## config.mk

```make
export PLATFORM = asap7
export DESIGN_NAME = led_sequencer
export DESIGN_NICKNAME = d
export VERILOG_FILES = /design/src/rtl/led_seq_pkg.sv /design/src/rtl/btn_debounce.sv /design/src/rtl/led_sequencer.sv
export SDC_FILE = /design/constraint.sdc
export NUM_CORES = 1
export LEC_CHECK = 0
export ABC_AREA = 1
export ABC_CLOCK_PERIOD_IN_PS = 450
export BUFFER_PORTS_ARGS = -buffer_cell BUFx4_ASAP7_75t_R
export CORE_UTILIZATION = 35
export CORNER = BC
export DETAILED_ROUTE_END_ITERATION = 10
export SLEW_MARGIN = 20
export SYNTH_ARGS = -nofsm -noshare
export SYNTH_HDL_FRONTEND = slang
export SYNTH_SLANG_ARGS = --single-unit
```

## constraint.sdc

```tcl
# times in ps, capacitances in fF
create_clock -name clk100 -period 450 [get_ports clk100]
set_input_delay 0 -clock clk100 [delete_from_list [all_inputs] [get_ports clk100]]
set_output_delay 0 -clock clk100 [all_outputs]
set_load 2 [all_outputs]
```

## src/rtl/led_seq_pkg.sv

```systemverilog
// rtl/led_seq_pkg.sv - shared types and constants for the LED pattern sequencer
//
// Purpose : pattern-mode enum, LED count, per-mode initial patterns and small
//           helpers shared by led_sequencer and its sub-module.
// Ports   : none (package).
package led_seq_pkg;

  localparam int NUM_LEDS = 5;

  // Width of the lit-LED position index (0..NUM_LEDS-1).
  localparam int POS_W = $clog2(NUM_LEDS);

  typedef enum logic [1:0] {
    CHASE  = 2'd0,
    BOUNCE = 2'd1,
    COUNT  = 2'd2,
    BLINK  = 2'd3
  } mode_e;

  localparam logic [NUM_LEDS-1:0] INIT_CHASE  = 5'b00001;
  localparam logic [NUM_LEDS-1:0] INIT_BOUNCE = 5'b00001;
  localparam logic [NUM_LEDS-1:0] INIT_COUNT  = 5'b00000;
  localparam logic [NUM_LEDS-1:0] INIT_BLINK  = 5'b11111;

  function automatic logic [NUM_LEDS-1:0] init_pattern(input mode_e m);
    logic [NUM_LEDS-1:0] p;
    case (m)
      CHASE:   p = INIT_CHASE;
      BOUNCE:  p = INIT_BOUNCE;
      COUNT:   p = INIT_COUNT;
      default: p = INIT_BLINK;
    endcase
    return p;
  endfunction

  function automatic mode_e next_mode(input mode_e m);
    mode_e n;
    case (m)
      CHASE:   n = BOUNCE;
      BOUNCE:  n = COUNT;
      COUNT:   n = BLINK;
      default: n = CHASE;
    endcase
    return n;
  endfunction

  function automatic logic [NUM_LEDS-1:0] onehot(input logic [POS_W-1:0] pos);
    return {{(NUM_LEDS-1){1'b0}}, 1'b1} << pos;
  endfunction

endpackage

```

## src/rtl/btn_debounce.sv

```systemverilog
// rtl/btn_debounce.sv - button synchroniser and optional counter debouncer
//
// Purpose : bring the raw asynchronous button into the clk100 domain and
//           produce a stable level. Build option SEQ_DEBOUNCE_EN selects a
//           counter-based debouncer; without it the stable level is simply
//           the 2-flop synchronised button.
// Ports   : clk100     - system clock, rising edge
//           rst_n      - asynchronous active-low reset
//           btn_raw    - raw asynchronous button, active-high
//           btn_stable - accepted button level
module btn_debounce #(
  parameter int DEBOUNCE_CYCLES = 1000000
) (
  input  logic clk100,
  input  logic rst_n,
  input  logic btn_raw,
  output logic btn_stable
);

  logic sync1_q;
  logic sync2_q;

  always_ff @(posedge clk100 or negedge rst_n) begin
    if (!rst_n) begin
      sync1_q <= 1'b0;
      sync2_q <= 1'b0;
    end else begin
      sync1_q <= btn_raw;
      sync2_q <= sync1_q;
    end
  end

`ifdef SEQ_DEBOUNCE_EN

  localparam int CNT_W = (DEBOUNCE_CYCLES > 1) ? $clog2(DEBOUNCE_CYCLES) : 1;
  localparam logic [CNT_W-1:0] CNT_LAST = CNT_W'(DEBOUNCE_CYCLES - 1);

  logic [CNT_W-1:0] cnt_q, cnt_d;
  logic             stable_q, stable_d;

  // The counter only runs while the synchronised input disagrees with the
  // accepted level; any agreement restarts the qualification window.
  always_comb begin
    cnt_d    = '0;
    stable_d = stable_q;
    if (sync2_q != stable_q) begin
      if (cnt_q == CNT_LAST) begin
        stable_d = sync2_q;
      end else begin
        cnt_d = cnt_q + CNT_W'(1);
      end
    end
  end

  always_ff @(posedge clk100 or negedge rst_n) begin
    if (!rst_n) begin
      cnt_q    <= '0;
      stable_q <= 1'b0;
    end else begin
      cnt_q    <= cnt_d;
      stable_q <= stable_d;
    end
  end

  assign btn_stable = stable_q;

`else

  // Debounce window has no meaning in this build.
  logic unused_debounce_cycles;
  assign unused_debounce_cycles = (DEBOUNCE_CYCLES != 0);

  assign btn_stable = sync2_q;

`endif

endmodule

```

## src/rtl/led_sequencer.sv

```systemverilog
// rtl/led_sequencer.sv - five-LED pattern sequencer stepped by a tempo level
//
// Purpose : every transition of tick_in advances the current LED pattern;
//           a button press cycles the pattern mode CHASE -> BOUNCE -> COUNT
//           -> BLINK. Build option SEQ_DEBOUNCE_EN (inside btn_debounce)
//           enables the counter-based button debouncer.
// Ports   : clk100     - 100 MHz system clock, rising edge
//           rst_n      - asynchronous active-low reset
//           tick_in    - tempo level, each edge is one step
//           btn        - raw asynchronous mode button, active-high
//           leds[4:0]  - LED drive, active-high, bit 0 = LED1
//           mode[1:0]  - current pattern mode
//           step_pulse - one-cycle strobe when the pattern advanced
module led_sequencer
  import led_seq_pkg::*;
#(
  parameter int DEBOUNCE_CYCLES = 1000000
) (
  input  logic                clk100,
  input  logic                rst_n,
  input  logic                tick_in,
  input  logic                btn,
  output logic [NUM_LEDS-1:0] leds,
  output logic [1:0]          mode,
  output logic                step_pulse
);

  logic btn_stable;

  btn_debounce #(
    .DEBOUNCE_CYCLES(DEBOUNCE_CYCLES)
  ) u_btn_debounce (
    .clk100    (clk100),
    .rst_n     (rst_n),
    .btn_raw   (btn),
    .btn_stable(btn_stable)
  );

  // Tempo synchroniser plus history flop for edge detection.
  logic tick_sync1_q, tick_sync2_q, tick_hist_q;
  logic btn_prev_q;

  mode_e               mode_q, mode_d;
  logic [POS_W-1:0]    pos_q, pos_d;
  logic                dir_up_q, dir_up_d;
  logic [NUM_LEDS-1:0] cnt_q, cnt_d;
  logic                phase_q, phase_d;
  logic [NUM_LEDS-1:0] leds_q, leds_d;
  logic                step_pulse_q, step_pulse_d;

  logic step;
  logic press;

  assign step  = tick_sync2_q ^ tick_hist_q;
  assign press = btn_stable & ~btn_prev_q;

  // State register.
  always_ff @(posedge clk100 or negedge rst_n) begin
    if (!rst_n) begin
      tick_sync1_q <= 1'b0;
      tick_sync2_q <= 1'b0;
      tick_hist_q  <= 1'b0;
      btn_prev_q   <= 1'b0;
      mode_q       <= CHASE;
      pos_q        <= '0;
      dir_up_q     <= 1'b1;
      cnt_q        <= '0;
      phase_q      <= 1'b1;
      leds_q       <= INIT_CHASE;
      step_pulse_q <= 1'b0;
    end else begin
      tick_sync1_q <= tick_in;
      tick_sync2_q <= tick_sync1_q;
      tick_hist_q  <= tick_sync2_q;
      btn_prev_q   <= btn_stable;
      mode_q       <= mode_d;
      pos_q        <= pos_d;
      dir_up_q     <= dir_up_d;
      cnt_q        <= cnt_d;
      phase_q      <= phase_d;
      leds_q       <= leds_d;
      step_pulse_q <= step_pulse_d;
    end
  end

  // Next-state logic. A press takes priority; a coincident step is consumed
  // by the history flop and never shows up later.
  always_comb begin
    mode_d       = mode_q;
    pos_d        = pos_q;
    dir_up_d     = dir_up_q;
    cnt_d        = cnt_q;
    phase_d      = phase_q;
    leds_d       = leds_q;
    step_pulse_d = 1'b0;

    if (press) begin
      mode_d   = next_mode(mode_q);
      pos_d    = '0;
      dir_up_d = 1'b1;
      cnt_d    = '0;
      phase_d  = 1'b1;
      leds_d   = init_pattern(next_mode(mode_q));
    end else if (step) begin
      step_pulse_d = 1'b1;
      case (mode_q)
        CHASE: begin
          pos_d  = (pos_q == POS_W'(NUM_LEDS - 1)) ? '0 : pos_q + POS_W'(1);
          leds_d = onehot(pos_d);
        end
        BOUNCE: begin
          // Direction flips as the end is reached, so end values show once.
          if (dir_up_q) begin
            pos_d = pos_q + POS_W'(1);
            if (pos_q == POS_W'(NUM_LEDS - 2)) dir_up_d = 1'b0;
          end else begin
            pos_d = pos_q - POS_W'(1);
            if (pos_q == POS_W'(1)) dir_up_d = 1'b1;
          end
          leds_d = onehot(pos_d);
        end
        COUNT: begin
          cnt_d  = cnt_q + NUM_LEDS'(1);
          leds_d = cnt_d;
        end
        default: begin
          phase_d = ~phase_q;
          leds_d  = phase_d ? INIT_BLINK : '0;
        end
      endcase
    end
  end

  // Outputs come straight from registers.
  always_comb begin
    leds       = leds_q;
    mode       = mode_q;
    step_pulse = step_pulse_q;
  end

endmodule
```

==> out/qor.yml, run 1 <==
syn-cell-area_sq_um: 20.5
grt_overflow: 0
io_buffers: 11
clockBufferDepth: 2
root_buffer: "BUFx2"
power_density_nw_per_um2: 13900
num_vias: 1370
yosys_warnings: 1
min_path_type: "in2async"
fin_crit_ps: 211
rsz0062_at_grt: "false"
htreeDepth: 1
grt_max_degree: 25
cts_resized: 0
clk_latency_ps: 36
grt.total_usage_pct: 4.94
p_leak_uw: 0.0117
die_w_um: 9.64
ys_seq_elements: 24
ir_drop_mv: 3.19
start_kind: "flop"
required_ps: 474
final_cell_mix: "INVx1, DFFASRHQNx1, TIEHIx1"
core_area_sq_um: 57.6
final_nets: 193
gp_congestion: 0.552
diodes: 0
cts_tree: "built"
skew_ps: 2.94
path_cells: "NAND3x1 -> OAI21x1 -> NAND2x1 -> NAND2x2 -> OAI21x1 -> NAND2x1 -> AOI21x1"
startpoint: "mode[1]"
async_flop_share_pct: 100
syn_to_final_growth_pct: 22.1
clock_sinks: 24
setup-tns-final_ps: 0
start_util_pct: 35.5
slowest_delay_ps: 88
slowest_stage: "DFFASRHQNx1"
cts_buffers: 3
drt_first_pass_iters: 4
drive_gt1_share_pct: 26.1
arrival_ps: 234
r2r_cells: 7
ant_nets: 0
rows: 28
reg2reg_from: "mode[1]"
yosys.cell_types.count: 29
via_per_inst: 5.61
first_iter_violations: 28
dpl.hpwl_um: 259
status: "completed"
worstSetupPathType: "reg2reg"
worstMarginPinSlew_ps: 108
cp-end-kind: "flop"
crit_family: "flip-flops"
die_area_sq_um: 93.0
finalHoldViolCount: 0
wl_per_cell_um: 1.38
crit_fanout: 14
whs_ps: 10.4
dieHeight_um: 9.64
fmax_mhz: 4750
crit_cells: 7
drc_errors: 0
avgSynthCellArea_sq_um: 0.144
cp.buffers_inverters: 0
r2r_slack_ps: 239
finalMaxSlewViolations: 0
wl_um: 337
ys.flop_type: "DFFASRHQNx1"
synth_seq_area_share_pct: 44.5
grt_pass1_vias: 1327
fin_crit_sh_pct: 46.8
r2r-end: "leds[4]"
pin_count: 12
stdcell_count: 244
setup-violations-final: 0
grt_pass1_wl_um: 577
clkSlewWorstSetupHoldPaths_ps: 29
slew_headroom_pct: 66.3
crit_end: "leds[4]"
numPlacedInstances: 229
synth_cells: 142
max_cap_viol_count: 0
cts_setup_buffers: 0
==> kinds of logic after synthesis <==
family	share of synthesized area (%)
AO/OA/AOI/OAI	21.4
XOR/XNOR	3.99
buffers and inverters	9.41
flip-flops	44.5
other	0.214
AND/OR/NAND/NOR	20.5
==> layout make-up <==
class                      instances  area [sq um]
fill                             277          32.6
multi-input combinational         84          9.39
sequential                        24          9.10
timing repair buffer              22          1.92
tap                               56          1.63
inverter                          30          1.49
tie                               24          1.05
clock buffer                       4         0.394
==> what timing repair did <==
action,in CTS,in global routing
hold buffers,11,0
setup endpoints to repair,0,0
hold endpoints to repair,26,0
==> through the flow <==
step / setup slack (ps) / instance area [sq um] / total power (uW) / util, %
6_report: 239 / 25.0 / 347 / 43.4
5_1_grt: 233 / 25.0 / 362 / 43.4
4_1_cts: 241 / 25.0 / 350 / 43.4
3_5_place_dp: 245 / 23.8 / 305 / 41.3
3_3_place_gp: 246 / 23.8 / 304 / 41.3
2_1_floorplan: 278 / 21.5 / 280 / -
==> registers in the layout (all words and copies together) (netlist names), 2 cells and up <==
signal	count
pos_q	3
mode	2
leds	5
cnt_q	5
==> per-layer routing <==
| metal | global-route usage (%) | wire, um | share of wire (%) | vias to the layer above |
|---|---|---|---|---|
| M5 | 1.37 | 7 | 2.1 | 0 |
| M7 | 0 | 0 | 0 | - |
| M1 | - | - | - | 524 |
| M6 | 0 | 0 | 0 | 0 |
| M4 | 1.36 | 24 | 7.1 | 9 |
| M2 | 10.8 | 132 | 39 | 781 |
| M3 | 10.3 | 172 | 51 | 56 |
==> power breakdown <==
part / leakage (uW) / switching (uW) / internal [uW] / total, uW
sequential: 0.00270 / 32.9 / 94.9 / 128
combinational: 0.00876 / 96.8 / 79.2 / 176
clock: 0.000283 / 24.1 / 19.1 / 43.2
==> worst register-to-register path: cells and delay by family (launching register included) <==
family	cells	stage delay (ps)
flip-flops	1	88
AND/OR/NAND/NOR	4	79
AO/OA/AOI/OAI	3	33
==> worst min path at each step <==
stage | slack (ps) | cells after the start | end | start
2_1_floorplan | -26 | 0 | dir_up_q | rst_n
3_3_place_gp | 6 | 1 | u_btn_debounce.sync1_q | btn
3_5_place_dp | 6 | 1 | u_btn_debounce.sync1_q | btn
4_1_cts | 10 | 4 | u_btn_debounce.sync1_q | rst_n
5_1_grt | 11 | 5 | tick_sync1_q | tick_in
6_report | 10 | 4 | u_btn_debounce.sync1_q | rst_n
==> Yosys cell counts, types with 2 or more instances <==
cell type | n | share of area (%)
DFFASRHQNx1 | 24 | 44
NAND3x1 | 5 | 3.9
INVx1 | 24 | 5.1
AO21x1 | 9 | 3.8
BUFx6f | 3 | 2.1
INVx3 | 2 | 0.71
NOR2x1 | 12 | 5.1
AND3x1 | 4 | 1.7
NAND2x2 | 2 | 1.4
INVx2 | 3 | 0.86
OAI21x1 | 9 | 5.1
XOR2x2 | 3 | 2.4
AO32x1 | 6 | 3.4
AND2x2 | 5 | 2.1
NAND2x1 | 6 | 2.6
NOR2x2 | 2 | 1.4
AOI21x1 | 11 | 6.3
Note: power is estimated with default switching activity, not from simulation.
==> run 2: changes to the inputs <==
--- a/config.mk
+++ b/config.mk
@@ -6,7 +6,7 @@
 export NUM_CORES = 1
 export LEC_CHECK = 0
 export ABC_AREA = 1
-export ABC_CLOCK_PERIOD_IN_PS = 450
+export ABC_CLOCK_PERIOD_IN_PS = 220
 export BUFFER_PORTS_ARGS = -buffer_cell BUFx4_ASAP7_75t_R
 export CORE_UTILIZATION = 35
 export CORNER = BC
==> constraint.sdc (replaced) <==
# times in ps, capacitances in fF
create_clock -name clk100 -period 220 [get_ports clk100]
set_input_delay 0 -clock clk100 [delete_from_list [all_inputs] [get_ports clk100]]
set_output_delay 0 -clock clk100 [all_outputs]
set_load 2 [all_outputs]
==> run 2 against run 1 <==
Compared with the run above:
- maximum frequency increased by 9.6%
- clock skew increased by 0.93 ps
- flip-flop and latch count unchanged
- core utilization increased by 0.15 points
- count of clock-buffer cells in the layout unchanged
- sequential share of layout area decreased by 0.13 points
- register-to-register slack got worse by 210 ps
- sequential power increased by 98%
- total power increased by 110%
- global-route usage increased by 0.090 points
- setup slack got worse by 210 ps
- highest routed layer unchanged
==> out/qor.yml, run 2 (synthesis results as in run 1) <==
status: "completed"
crit_fanout: 7  # -7
fin_util_pct: 43.5  # +0.15 points
wl_m3_um: 173  # +0.58%
gp_congestion: 0.535  # -3.0%
drt_first_pass_iters: 3  # -1
ant_nets: 0  # unchanged
wl_per_cell_um: 1.40  # +1.1%
syn_to_final_growth_pct: 22.5
setup-violations-final: 0  # unchanged
max_cap_viol_count: 0  # unchanged
diodes: 0  # unchanged
wl_um: 342  # +1.5%
dpl.hpwl_um: 266  # +2.5%
start_util_pct: 35.5  # unchanged
min_path_type: "in2async"
slowest_delay_ps: 74  # -14 ps
via_per_inst: 5.51  # -1.9%
grt_overflow: 0  # unchanged
cts_setup_buffers: 0  # unchanged
fin_crit_sh_pct: 87.3  # +41 points
cts_buffers: 3  # unchanged
setup-tns-final_ps: 0  # unchanged
start_kind: "flop"
cp-end-kind: "flop"
htreeDepth: 1  # unchanged
final_cell_mix: "INVx1, DFFASRHQNx1, TIEHIx1"
path_cells: "NAND2x2 -> NOR2x1 -> NOR2x1 -> AOI21x1 -> NAND2x2 -> AOI21x1 -> OAI21x1"
whs_ps: 8.25  # -2.15 ps
first_iter_violations: 24  # -14%
io_buffers: 11  # unchanged
grt.total_usage_pct: 5.03  # +0.090 points
m2Wirelength_um: 139  # +5.3%
arrival_ps: 215  # -19 ps
rows: 28  # unchanged
final_nets: 194  # +0.52%
fin_area_sq_um: 25.1  # +0.35%
clockBufferDepth: 2  # unchanged
grt_pass1_vias: 1264  # -4.7%
die_area_sq_um: 93.0  # unchanged
drc_errors: 0  # unchanged
clk_latency_ps: 37  # about the same
die_w_um: 9.64  # unchanged
wl_m4_um: 20  # -17%
fin_crit_ps: 192  # -18.5 ps
num_vias: 1349  # -1.5%
grt_pass1_wl_um: 584  # +1.2%
skew_ps: 3.87  # +0.934 ps
finalMaxSlewViolations: 0  # unchanged
drive_gt1_share_pct: 26.5  # +0.39 points
grt_max_degree: 25  # unchanged
worstMarginPinSlew_ps: 80.7  # -27.0 ps
power_density_nw_per_um2: 28400  # +100%
fmax_mhz: 5210  # +9.6%
core_area_sq_um: 57.6  # unchanged
postPlaceCellArea_sq_um: 23.9  # +0.37%
finalHoldViolCount: 0  # unchanged
required_ps: 243  # -231 ps
rsz0062_at_grt: "false"
cts_tree: "built"
p_leak_uw: 0.0118  # +0.53%
worstSetupPathType: "reg2reg"
root_buffer: "BUFx2"
slowest_stage: "DFFASRHQNx1"
ir_drop_mv: 5.08  # +59%
clkSlewWorstSetupHoldPaths_ps: 31  # +2 ps
slew_headroom_pct: 74.8  # +8.4 points
pin_count: 12  # unchanged
dieHeight_um: 9.64  # unchanged
clock_sinks: 24  # unchanged
[run 2: worst paths after layout]
| path | from | endpoint | slack, ps | depth (start not counted) |
|---|---|---|---|---|
| max | mode[1] | leds[2] | 28 | 7 |
| min | rst_n | tick_sync1_q | 8 | 4 |
| max reg2reg | mode[1] | leds[2] | 28 | 7 |
| min reg2reg | tick_sync1_q | tick_sync2_q | 32 | 1 |
| max in group asynchronous | rst_n | leds[0] | 166 | 4 |
| min in group clk100 | btn | u_btn_debounce.sync1_q | 13 | 5 |
[run 2: area by class of cell]
type / count / area, sq um
repair buffers: 23 / 2.01
tie cells: 24 / 1.05
clock buffers: 4 / 0.394
flip-flops and latches: 24 / 9.10
multi-input cells: 84 / 9.39
well taps: 56 / 1.63
fillers: 278 / 32.5
inverters: 30 / 1.49
[run 2: worst max-delay path, delay by kind of cell (launching register included)]
| family | cells | cell delay (ps) |
|---|---|---|
| simple gates | 4 | 67 |
| flops | 1 | 74 |
| compound gates | 3 | 35 |
[run 2: per-stage QoR]
stage          setup slack (ps)  instances  total power [uW]
6_report                   28.0        245               713
5_1_grt                    22.6        245               741
4_1_cts                    30.2        245               717
3_5_place_dp               33.3        230               626
3_3_place_gp               37.2        230               623
2_1_floorplan              47.8        165               572
[run 2: layer usage]
| metal | global-route usage (%) | share of wire [%] |
|---|---|---|
| M7 | 0 | 0 |
| M5 | 1.47 | 2.3 |
| M3 | 10.2 | 51 |
| M6 | 0 | 0 |
| M2 | 11.5 | 41 |
| M4 | 1.27 | 5.8 |
[run 2: report_power, final]
part | internal, uW | total (uW) | switching [uW]
clock | 39.1 | 88.9 | 49.8
sequential | 194 | 253 | 59.0
combinational | 165 | 371 | 206
[run 2: repair_timing]
item                      CTS  global route
hold buffers               11             0
gates resized for setup     0             0
hold endpoints to repair   26             0
==> run 3: changes to the inputs <==
--- a/config.mk
+++ b/config.mk
@@ -11,6 +11,7 @@
 export CORE_UTILIZATION = 35
 export CORNER = BC
 export DETAILED_ROUTE_END_ITERATION = 10
+export PLACE_DENSITY = 0.64
 export SLEW_MARGIN = 20
 export SYNTH_ARGS = -nofsm -noshare
 export SYNTH_HDL_FRONTEND = slang
==> run 3 against run 2 <==
Compared with the run above:
- clock skew about the same
- total power shrank 2.5%
- flip-flop and latch count stayed put
- maximum frequency is 0.75% higher
- non-clock buffer count up 1
- largest cell class unchanged
==> out/qor.yml, run 3 (synthesis results as in run 1) <==
setup-violations-final: 0  # unchanged
drc_errors: 0  # unchanged
root_buffer: "BUFx2"
power_density_nw_per_um2: 27800  # -2.1%
grt_overflow: 0  # unchanged
clkSlewWorstSetupHoldPaths_ps: 30  # about the same
status: "completed"
slowest_stage: "DFFASRHQNx1"
crit_fanout: 7  # unchanged
fin_util_pct: 43.4  # -0.15 points
reg2reg_from: "pos_q[0]"
via_per_inst: 5.38  # -2.2%
drt_first_pass_iters: 4  # +1
slowest_delay_ps: 69  # -4 ps
finalHoldViolCount: 0  # unchanged
required_ps: 244  # about the same
start_kind: "flop"
diodes: 0  # unchanged
clock_sinks: 24  # unchanged
multi_input_area_sq_um: 9.39  # unchanged
htreeDepth: 1  # unchanged
wl_um: 323  # -5.6%
cts_buffers: 3  # unchanged
dieHeight_um: 9.64  # unchanged
slew_headroom_pct: 75.2  # +0.40 points
finalMaxSlewViolations: 0  # unchanged
clockBufferDepth: 2  # unchanged
min_path_type: "in2async"
fin_crit_ps: 191  # -1.43 ps
cts_setup_buffers: 0  # unchanged
gp_congestion: 0.522  # -2.5%
worstMarginPinSlew_ps: 79.5  # -1.27 ps
cts_resized: 0  # unchanged
start_util_pct: 35.5  # unchanged
fmax_mhz: 5250  # +0.75%
hold_buffers: 11  # unchanged
grt_max_degree: 25  # unchanged
grt.total_usage_pct: 4.89  # -0.14 points
max_cap_viol_count: 0  # unchanged
setup-tns-final_ps: 0  # unchanged
rsz0062_at_grt: "false"
first_iter_violations: 25  # +4.2%
grt_pass1_wl_um: 570  # -2.4%
io_buffers: 11  # unchanged
final_nets: 195  # +0.52%
num_vias: 1319  # -2.2%
clk_latency_ps: 37  # about the same
arrival_ps: 214  # about the same
ant_nets: 0  # unchanged
wl_per_cell_um: 1.32  # -5.6%
rows: 28  # unchanged
drive_gt1_share_pct: 26.5  # unchanged
grt_pass1_vias: 1260  # -0.32%
register_area_sq_um: 9.10  # unchanged
die_w_um: 9.64  # unchanged
final_cell_mix: "INVx1, DFFASRHQNx1, TIEHIx1"
startpoint: "pos_q[0]"
syn_to_final_growth_pct: 22.1
die_area_sq_um: 93.0  # unchanged
whs_ps: 10.0  # +1.76 ps
n_fill_cell: 315  # +13%
fin_crit_sh_pct: 86.6  # -0.65 points
skew_ps: 3.87  # +0.00185 ps
pin_count: 12  # unchanged
cp-end-kind: "flop"
path_cells: "NAND3x1 -> NOR2x1 -> AOI21x1 -> NAND2x2 -> OAI21x1 -> NAND2x1 -> AOI21x1"
p_leak_uw: 0.0118  # -0.43%
worstSetupPathType: "reg2reg"
dpl.hpwl_um: 251  # -5.6%
ir_drop_mv: 3.85  # -24%
core_area_sq_um: 57.6  # unchanged
cts_tree: "built"
crit_top_cell: "AOI21x1"
-- run 3: changes by cell type in the layout (fill, tap and decap cells not counted) --
cell	previous run	this run
BUFx3	1	2
BUFx8	1	0
-- run 3: final cells by class --
class,instances,area share (%)
clock buffer,3,0.876
inverter,30,5.95
multi-input combinational,84,37.6
sequential,24,36.4
tap,56,6.54
tie,24,4.20
timing repair buffer,24,8.41
-- run 3: critical path: cells and delay by family (launching register included) --
family	cells	cell delay, ps
AND/OR/NAND/NOR	4	70
flip-flops	1	69
AO/OA/AOI/OAI	3	38
-- run 3: path summary, 6_finish.rpt --
path	to	slack, ps	depth (start not counted)
max	leds[4]	29	7
min	tick_sync1_q	10	4
max reg2reg	leds[4]	29	7
min reg2reg	u_btn_debounce.btn_stable	32	1
max in group asynchronous	dir_up_q	169	4
min in group clk100	tick_sync1_q	12	5
-- run 3: stage by stage --
stage	std cells	cell area (sq um)	power (uW)	setup slack (ps)
floorplan	165	21.5	572	47.8
global placement	231	24.0	630	36.7
detailed placement	231	24.0	631	34.8
CTS	245	25.0	701	29.3
global route	245	25.0	724	20.6
finish	245	25.0	695	29.4
-- run 3: layer usage --
layer | track usage, % | wire [um]
M6 | 0 | 0
M2 | 11.1 | 133
M3 | 9.85 | 163
M7 | 0 | 0
M5 | 1.37 | 7
M4 | 1.41 | 19
-- run 3: where the power goes --
part | internal (uW) | switching [uW] | leakage (uW) | total (uW)
registers | 194 | 44.6 | 0.00270 | 239
logic | 167 | 222 | 0.00893 | 389
clock network | 18.8 | 48.7 | 0.000130 | 67.5
total | 380 | 315 | 0.0118 | 695
